$ cat src/rtl/mod_fold_reduce_pkg.sv
// Shared types and helpers for the constant-modulus fold reducer.
package mod_pkg;

  typedef enum logic [1:0] {
    IDLE = 2'd0,
    FOLD = 2'd1,
    ADJ  = 2'd2,
    HOLD = 2'd3
  } state_t;

  // Fold constant for M = 2^K - C.
  function automatic int calc_c(input int k, input int m);
    return (1 << k) - m;
  endfunction

endpackage

$ cat src/rtl/mod_fold_reduce_fold_step.sv
// One fold of x -> (x >> K)*C + x[K-1:0]; purely combinational.
module fold_step #(
  parameter int XW = 32,
  parameter int K  = 8,
  parameter int C  = 77
) (
  input  logic [XW-1:0] acc_in,
  output logic [XW-1:0] acc_out,
  output logic          hi_zero
);

  logic [XW-K-1:0] hi;
  logic [K-1:0]    lo;
  logic [XW-1:0]   prod;

  assign hi      = acc_in[XW-1:K];
  assign lo      = acc_in[K-1:0];
  // Truncation to XW bits is exact: hi*C + lo stays below 2^(XW-1) + 2^K.
  assign prod    = XW'(hi) * XW'(C);
  assign acc_out = prod + XW'(lo);
  assign hi_zero = (hi == '0);

endmodule

$ cat src/rtl/mod_fold_reduce.sv
// Iterative constant-modulus reducer z = x mod M with valid/ready on both sides.
//   state | meaning
//   IDLE  | waiting for x, in_ready high
//   FOLD  | one fold per cycle until acc < 2^K
//   ADJ   | single conditional subtract of M, capture z and fold count
//   HOLD  | present z until the consumer takes it
module mod_fold_reduce
  import mod_pkg::*;
#(
  parameter int XW = 32,
  parameter int K  = 8,
  parameter int M  = 179,
  parameter int IW = 6
) (
  input  logic          clk,
  input  logic          reset,
  input  logic          in_valid,
  output logic          in_ready,
  input  logic [XW-1:0] x,
  output logic          out_valid,
  input  logic          out_ready,
  output logic [K-1:0]  z,
  output logic [IW-1:0] folds,
  output logic          busy
);

  localparam int C = calc_c(K, M);

  if (XW < K + 2) begin : g_bad_xw
    $error("mod_fold_reduce: XW must be at least K+2");
  end
  if (!((M > (1 << (K - 1))) && (M < (1 << K)))) begin : g_bad_m
    $error("mod_fold_reduce: M must satisfy 2^(K-1) < M < 2^K");
  end
  if (IW < 1) begin : g_bad_iw
    $error("mod_fold_reduce: IW must be at least 1");
  end

  state_t        state;
  logic [XW-1:0] acc;
  logic [XW-1:0] acc_next;
  logic          hi_zero;
  logic [IW-1:0] cnt;
  logic [K-1:0]  z_sub;

  fold_step #(.XW(XW), .K(K), .C(C)) u_fold (
    .acc_in  (acc),
    .acc_out (acc_next),
    .hi_zero (hi_zero)
  );

  // acc < 2^K in ADJ, so the low K bits of acc-M are the whole difference.
  assign z_sub = acc[K-1:0] - K'(M);

  always_ff @(posedge clk) begin
    if (reset) begin
      state     <= IDLE;
      acc       <= '0;
      cnt       <= '0;
      z         <= '0;
      folds     <= '0;
      out_valid <= 1'b0;
      busy      <= 1'b0;
      in_ready  <= 1'b1;
    end else begin
      case (state)
        IDLE: begin
          if (in_valid) begin
            acc      <= x;
            cnt      <= '0;
            state    <= FOLD;
            in_ready <= 1'b0;
            busy     <= 1'b1;
          end
        end
        FOLD: begin
          if (!hi_zero) begin
            acc <= acc_next;
            if (cnt != '1) cnt <= cnt + IW'(1);
          end else begin
            state <= ADJ;
          end
        end
        ADJ: begin
          z         <= (acc >= XW'(M)) ? z_sub : acc[K-1:0];
          folds     <= cnt;
          out_valid <= 1'b1;
          state     <= HOLD;
        end
        HOLD: begin
          if (out_ready) begin
            out_valid <= 1'b0;
            in_ready  <= 1'b1;
            busy      <= 1'b0;
            state     <= IDLE;
          end
        end
        default: state <= IDLE;
      endcase
    end
  end

endmodule
$ cat config.mk
export PLATFORM = ihp-sg13g2
export DESIGN_NAME = mod_fold_reduce
export DESIGN_NICKNAME = d
export VERILOG_FILES = /design/src/rtl/mod_fold_reduce_pkg.sv /design/src/rtl/mod_fold_reduce_fold_step.sv /design/src/rtl/mod_fold_reduce.sv
export SDC_FILE = /design/constraint.sdc
export NUM_CORES = 1
export LEC_CHECK = 0
export CAP_MARGIN = 5
export CORE_MARGIN = 20
export CORE_UTILIZATION = 50
export CTS_BUF_LIST = sg13g2_buf_16
export CTS_CLUSTER_DIAMETER = 200
export DETAILED_ROUTE_END_ITERATION = 7
export DONT_BUFFER_PORTS = 1
export PLACE_DENSITY = 0.62
export SYNTH_ARGS = -nofsm -noshare
export SYNTH_HDL_FRONTEND = slang
export SYNTH_SLANG_ARGS = --single-unit
$ cat constraint.sdc
create_clock -name clk -period 3.2 [get_ports clk]
set_clock_uncertainty 0.05 [all_clocks]
set_input_delay 0.32 -clock clk [delete_from_list [all_inputs] [get_ports clk]]
set_output_delay 0.32 -clock clk [all_outputs]
set_load 0.005 [all_outputs]
# After elaboration in Yosys (flattened, before gate mapping)
# Cells that the tools add are included.
# totals
ff_bits	57
output_inout_bits	17
word_cells	51
# op_classes
add_sub_neg	3
n_mul	1
n_lt_le_gt_ge	1
n_eq_ne	9
muxes	19
n_reduce_logical	10
# op_table
cell	count
$mux W32	2
$pmux W32 S2	1
$add A31 B8 Y32	1
$ge A32 B8 Y1 const B	1
$mul A24 B7 Y31 const B	1
$logic_not A24 Y1	1
$mux W6	3
$pmux W6 S2	1
$ne A2 B2 Y1 const B	5
$reduce_and A3 Y1	3
$mux W8	1
$pmux W2 S4	1
$sub A8 B8 Y8 const B	1
$add A6 B1 Y6 const B	1
$mux W2	3
$ne A6 B6 Y1 const B	1
$pmux W1 S2	3
$reduce_bool A2 Y1	3
$eq A2 B2 Y1 const B	2
$mux W1	4
$reduce_and A4 Y1	1
$eq A2 B1 Y1 const B	1
$logic_not A2 Y1	1
$reduce_and A2 Y1	1

# Logic depth before layout (Yosys ltp)
# Gate-level depths: netlist of run 1.
# logic_depth
ltp_word	4
ltp_mapped	21
mapped_depth_nobuf	14

# Hierarchy
# Synthesis of run 1 repeated with hierarchy kept, for this count alone.
# unflattened
cells_unflattened	1124
hier_area_um2	13664.8
# by_module_without_submodules
module	n_inst	cells_each	area_each_um2	seq_area_each_um2
fold_step	1	770	7935.1	0.0
mod_fold_reduce	1	354	5729.8	2792.4

# Least setup slack after synthesis of run 1
# OpenSTA, ideal clock, no wires.
# synth_path
path_kind	reg2reg
startpoint	register acc[9]
endpoint	register acc[30]
arrival_ns	2.563
setup_slack_ns	0.449
path_stages_with_launch	18
path_buffers	3
cell_sequence	dfrbpq_1 buf_16 xor2_1 mux2_1 a21o_1 a221oi_1 xnor2_1 a21o_2 a21o_2 nand4_1 nand3_1 a221oi_1 buf_4 o21ai_1 buf_4 nor2_2 or4_1 a221oi_1
# synth_via
elab_chain_cells	4
# synth_lines
item	line_no	text
start, declared	mod_fold_reduce.sv:40	logic [XW-1:0] acc;
start signal, assigned	mod_fold_reduce.sv:78	acc <= acc_next;
$mul A24 B7 Y31	mod_fold_reduce_fold_step.sv:19	assign prod = XW'(hi) * XW'(C);
$add A31 B8 Y32	mod_fold_reduce_fold_step.sv:20	assign acc_out = prod + XW'(lo);
$mux W32	mod_fold_reduce.sv:77	if (!hi_zero) begin
$pmux W32 S2	mod_fold_reduce.sv:66	case (state)
# Several ways; a longest one is shown, not always the timed one. The select of a mux whose other input is x is not followed.
# A chain may end at the register's enable or synchronous reset.

# Worst setup path after layout of run 1
# layout_path
startpoint	register acc[12]
endpoint	register acc[29]
# Same word-level chain as after synthesis.

==> impl_metrics.tcl, run 1 <==
set metrics [dict create \
    status "finished, violations left" \
    violations "max-fanout violations" \
    grt_pass1_wl_um 50300 \
    crit_family "compound AO/OA/AOI/OAI gates" \
    min_period_ps 3030 \
    fillers 1663 \
    cts_tree "done" \
    seq_area_frac_synth 0.199 \
    min_path_type "in2reg" \
    grt_overflow 0 \
    tightest_slew_ps 354 \
    crit_path_max_incr_delay_ps 230 \
    path_buf_inv 4 \
    endpoint_kind "register" \
    drt_iter0_markers 436 \
    first_pass_iters 5 \
    ys_seq_elements 57 \
    p_per_area_nw_per_um2 355 \
    stdcell_count 1295 \
    rows 43 \
    synthMuxAreaShare 0.0233 \
    metal4_length_um 1440 \
    antenna_found_initial 0 \
    grt_max_degree 49 \
    grt_setup_unrepaired "yes" \
    hold_viol 0 \
    taps 0 \
    start_util 0.516 \
    wl_per_cell_um 24.8 \
    slew_viol_final 0 \
    die_width_um 207 \
    synth_comb_area_leader "simple AND/OR/NAND/NOR gates" \
    num_io_pins 53 \
    cts_root_buffer "buf_16" \
    hpwlAfterDp_um 25700 \
    core_area_um2 27200 \
    drt_wl_total_um 32100 \
    switching_share 0.426 \
    finalSetupViolCount 0 \
    drive_above_1_share 0.0301 \
    p_clk_frac 0.197 \
    path_common_cell "a221oi_1" \
    ant_nets 0 \
    routed_via_density 6.42 \
    ctsHoldBuffers 0 \
    clk_pin_slew_worst_paths_ps 20 \
    yosysWarnings 1 \
    cp_slowest_cell "dfrbpq_1" \
    wl_metal3_um 14200 \
    final_core_util 0.562 \
    max_cap_viol_count 0 \
    syn_avg_cell_area_um2 11.8 \
    syn_inst 1190 \
    via_count 8316 \
    crit_chain "buf_2, buf_1, nor2b_2, mux2_1, xnor2_1, nand2_1, o21ai_1, a221oi_1, or3_1, nand4_1, buf_2, nand3_1, a221oi_1, buf_2, o21ai_1, a221oi_1, mux2_1, a221oi_1" \
    drcViolationCount 0 \
    critical_path_peak_fanout 8 \
    leakagePower_nw 796 \
    r2r_slack_ps 170 \
    yosysUniqueCellTypes 36 \
    power_frac_seq 0.216 \
    grt_pass1_vias 8062 \
    p_sw_mw 2.31 \
    syn_area_um2 14000 \
    numCtsBuffers 17 \
    internal-power_mw 3.11 \
    synth-compound-area-share 0.220 \
    fmax_mhz 330 \
    h-tree-depth 4 \
    path_class "reg2reg" \
    finalCritPeriodShare 0.946 \
    arrival_ps 3040 \
    fin_ws_ps 172 \
    area_growth_pct 8.87 \
    crit_path_start_kind "register" \
    die-area_um2 43000 \
    vdd_drop_max_uv 6370 \
    final_nets 1326 \
    clock_path_buffers 2 \
    antenna_cells 0 \
    place_ws_ps 143 \
    slew_headroom 0.859 \
    timing.hold.ws_ps 112 \
    die_h_um 207 \
    io_buffers 0 \
    cp.required_ps 3220 \
    clock_latency_ps 220 \
    grt_use_total 0.0994 \
    clock_sinks 57 \
    synth_xor_xnor_area_share 0.141 \
    drv_fanout 1 \
    wl_metal2_um 16400 \
    gp_congestion 0.512 \
    synth-simple-area-share 0.321 \
    pwr-share-comb 0.587 \
    dp.cells 1262 \
]
==> final timing paths <==
path / from / to / cells after the start
setup / recovery: acc[12] / acc[29] / 18
hold / removal: reset / folds[5] / 1
setup reg to reg: acc[12] / acc[29] / 18
hold reg to reg: cnt[5] / cnt[5] / 2
==> kinds of logic (layout without fill, tap and decap cells) <==
logic type	after synthesis	count (layout)
buffers and inverters	162	211
muxes	18	18
other	1	57
xor gates and xnor gates	136	136
AOI/OAI and AO/OA	296	296
and+or+nand+nor	520	520
DFF	57	57
==> metrics by stage <==
stage	TNS [ps]	power, mW	area, µm²
floorplan	0	3.61	14400
global placement	0	4.25	14300
detailed placement	0	4.27	14300
CTS	0	5.37	15200
global route	-75.5	5.81	15300
finish	0	5.41	15300
==> power by group through the flow <==
stage                     clock network, mW  registers, mW  logic (mW)
after floorplan                           0           1.10        2.51
after global placement                    0           1.17        3.08
after detailed placement                  0           1.17        3.10
after CTS                              1.08           1.17        3.12
after global routing                   1.11           1.18        3.52
final                                  1.07           1.17        3.18
==> area by class of cell <==
cell class                 instances  area (µm²)  share of cell area
multi-input combinational        970        9920               0.650
inverter                          43         234              0.0153
clock buffer                      17         771              0.0505
tie                               57         414              0.0271
timing repair buffer             144        1100              0.0718
clock inverter                     7        38.1             0.00250
sequential                        57        2790               0.183
==> state kept, by name, indices dropped and copies added (netlist names) <==
name	cells
z	8
in_ready	1
busy	1
folds	6
out_valid	1
cnt	6
acc	32
state	2
==> layout by cell type (no fill, tap or decap) <==
cell,netlist,final
or3_2,0,1
buf_1,80,132
nor4_1,12,11
o21ai_1,93,93
nor3_2,1,2
a21oi_2,1,1
dfrbpq_1,57,57
and3_1,15,15
nand3_1,49,49
a21oi_1,100,100
or2_1,32,32
a22oi_1,29,29
tiehi,1,57
xor2_1,30,30
mux2_1,18,18
nor4_2,1,2
or3_1,7,6
and4_1,4,4
buf_16,1,17
buf_8,5,2
nand3b_1,14,14
or4_1,1,1
nor2b_2,0,1
nand2_1,123,123
a21o_1,28,28
a21o_2,2,2
and2_1,24,24
inv_1,43,50
nor2_1,121,121
a221oi_1,43,43
buf_2,24,10
nand2b_1,36,36
xnor2_1,106,106
nor2_2,1,1
nand4_1,14,14
nor2b_1,15,14
nor3_1,50,49
==> synthesized netlist by cell type <==
cell      count  area (µm²)
nand2_1     123         893
nor2_1      121         878
xnor2_1     106        1540
a21oi_1     100         907
o21ai_1      93         844
buf_1        80         581
dfrbpq_1     57        2790
nor3_1       50         454
nand3_1      49         445
a221oi_1     43         624
inv_1        43         234
nand2b_1     36         327
or2_1        32         290
xor2_1       30         435
a22oi_1      29         315
a21o_1       28         356
and2_1       24         218
buf_2        24         218
mux2_1       18         327
and3_1       15         191
nor2b_1      15         136
nand3b_1     14         178
nand4_1      14         152
nor4_1       12         131
buf_4         9         131
or3_1         7        88.9
buf_8         5         118
and4_1        4        58.1
a21o_2        2        29.0
a21oi_2       1        14.5
buf_16        1        45.4
nor2_2        1        10.9
nor3_2        1        16.3
nor4_2        1        21.8
or4_1         1        14.5
tiehi         1        7.26
==> layer usage <==
| metal | vias up | global-route usage | part of all wire |
|---|---|---|---|
| Metal1 | 4283 | - | - |
| Metal2 | 3833 | 0.248 | 0.51 |
| Metal3 | 200 | 0.158 | 0.44 |
| Metal4 | 0 | 0.00146 | 0.045 |
| Metal5 | - | 0 | 0 |
==> repair_timing <==
action,in CTS,in global routing
setup buffers,0,9
resized for setup,0,5
endpoints found under the setup margin,0,9
Power figures use the tool's default switching activity.
==> inputs of run 2 (changes only) <==
- CORE_MARGIN: 20 -> default
- CORE_UTILIZATION: 50 -> 48
- PLACE_DENSITY: 0.62 -> 0.6
==> impl_metrics.tcl, run 2 (synthesis gave the netlist of run 1 again) <==
set metrics [dict create \
    dp.cells 1265 \
    cp.required_ps 3210 \
    clock_latency_ps 210 \
    tightest_slew_ps 404 \
    grt_pass1_wl_um 49800 \
    critical_path_peak_fanout 8 \
    layout_common_cells "131 x buf_1, 123 x nand2_1, 121 x nor2_1, 106 x xnor2_1, 99 x a21oi_1" \
    die_h_um 206 \
    wl_per_cell_um 24.3 \
    crit_family "compound AO/OA/AOI/OAI gates" \
    cts_tree "done" \
    clock_sinks 57 \
    grt_overflow 0 \
    area_growth_pct 8.62 \
    min_period_ps 3010 \
    place_ws_ps 105 \
    routed_via_density 6.28 \
    gp_congestion 0.496 \
    cp_slowest_cell "xnor2_1" \
    crit_chain "buf_2, xnor2_1, mux2_1, nand4_1, a22oi_1, nand4_1, and4_1, or3_1, nand4_1, buf_2, nand3_1, buf_4, a221oi_1, o21ai_1, a221oi_1, mux2_1, a221oi_1" \
    fillers 1770 \
    stdcell_count 1292 \
    crit_path_max_incr_delay_ps 310 \
    drt_iter0_markers 472 \
    hold_viol 0 \
    max_cap_viol_count 0 \
    grt_max_degree 49 \
    via_count 8117 \
    power.total_mw 5.41 \
    mostFrequentLayoutCell "buf_1" \
    crit_path_start_kind "register" \
    fmax_mhz 332 \
    finalCritPeriodShare 0.941 \
    antenna_cells 0 \
    num_io_pins 53 \
    grt_setup_unrepaired "yes" \
    rows 44 \
    drive_above_1_share 0.0279 \
    register_area_um2 2790 \
    grt_pass1_vias 7949 \
    drv_fanout 1 \
    vdd_drop_max_uv 5500 \
    path_class "reg2reg" \
    die-area_um2 42400 \
    largest_reg_flops 32 \
    reg.largest.list "acc x32, z x8" \
    path_buf_inv 3 \
    first_pass_iters 4 \
    ctsHoldBuffers 0 \
    drcViolationCount 0 \
    numCtsBuffers 17 \
    slew_viol_final 0 \
    cts_root_buffer "buf_16" \
    drt_wl_total_um 31400 \
    io_buffers 0 \
    min_path_type "in2reg" \
    status "finished, violations left" \
    clock_path_buffers 2 \
    start_util 0.495 \
    grt_use_total 0.0996 \
    fin_ws_ps 188 \
    taps 0 \
    hpwlAfterDp_um 25700 \
    multi_input_area_um2 9920 \
    final_nets 1323 \
    ant_nets 0 \
    core_area_um2 28300 \
    antenna_found_initial 0 \
    top_register "acc" \
    slew_headroom 0.839 \
    p_per_area_nw_per_um2 356 \
    endpoint_kind "register" \
    clk_pin_slew_worst_paths_ps 20 \
    violations "max-fanout violations" \
    leakagePower_nw 868 \
    arrival_ps 3020 \
    finalSetupViolCount 0 \
    h-tree-depth 4 \
    final_core_util 0.537 \
    die_width_um 206 \
]
==> run 2: timing repair <==
| item | CTS | global route |
|---|---|---|
| setup endpoints to repair | 0 | 9 |
| gates resized for setup | 0 | 4 |
| setup buffers | 0 | 3 |
==> run 2: area by class of cell <==
cell class / count / share of cell area
multi-input cells: 970 / 0.651
repair buffers: 141 / 0.0697
clock inverters: 7 / 0.00250
clock buffers: 17 / 0.0506
flip-flops and latches: 57 / 0.183
inverters: 43 / 0.0154
tie cells: 57 / 0.0272
==> run 2: where the power goes <==
part / switching [mW] / total [mW] / internal [mW]
sequential: 0.0974 / 1.17 / 1.08
combinational: 1.92 / 3.18 / 1.25
clock: 0.292 / 1.06 / 0.771
total: 2.31 / 5.41 / 3.10
==> run 2: path summary, 6_finish.rpt <==
check,from,endpoint,slack (ps),depth (start not counted)
max,acc[13],acc[29],190,17
min,reset,acc[26],120,1
max reg2reg,acc[13],acc[29],190,17
min reg2reg,cnt[5],cnt[5],240,2
==> run 2: layer usage <==
layer / vias up / GRT usage / routed length (µm)
Metal4: 0 / 0.000315 / 1050
Metal3: 173 / 0.168 / 14700
Metal2: 3674 / 0.237 / 15700
Metal1: 4270 / - / -
Metal5: - / 0 / 0
==> run 2: through the flow <==
stage / hold WS [ps] / area [µm²] / setup TNS [ps]
3_3_place_gp: 246 / 14400 / 0
5_1_grt: 119 / 15200 / -45.7
2_1_floorplan: 222 / 14400 / 0
6_report: 119 / 15200 / 0
3_5_place_dp: 243 / 14400 / 0
4_1_cts: 117 / 15200 / 0
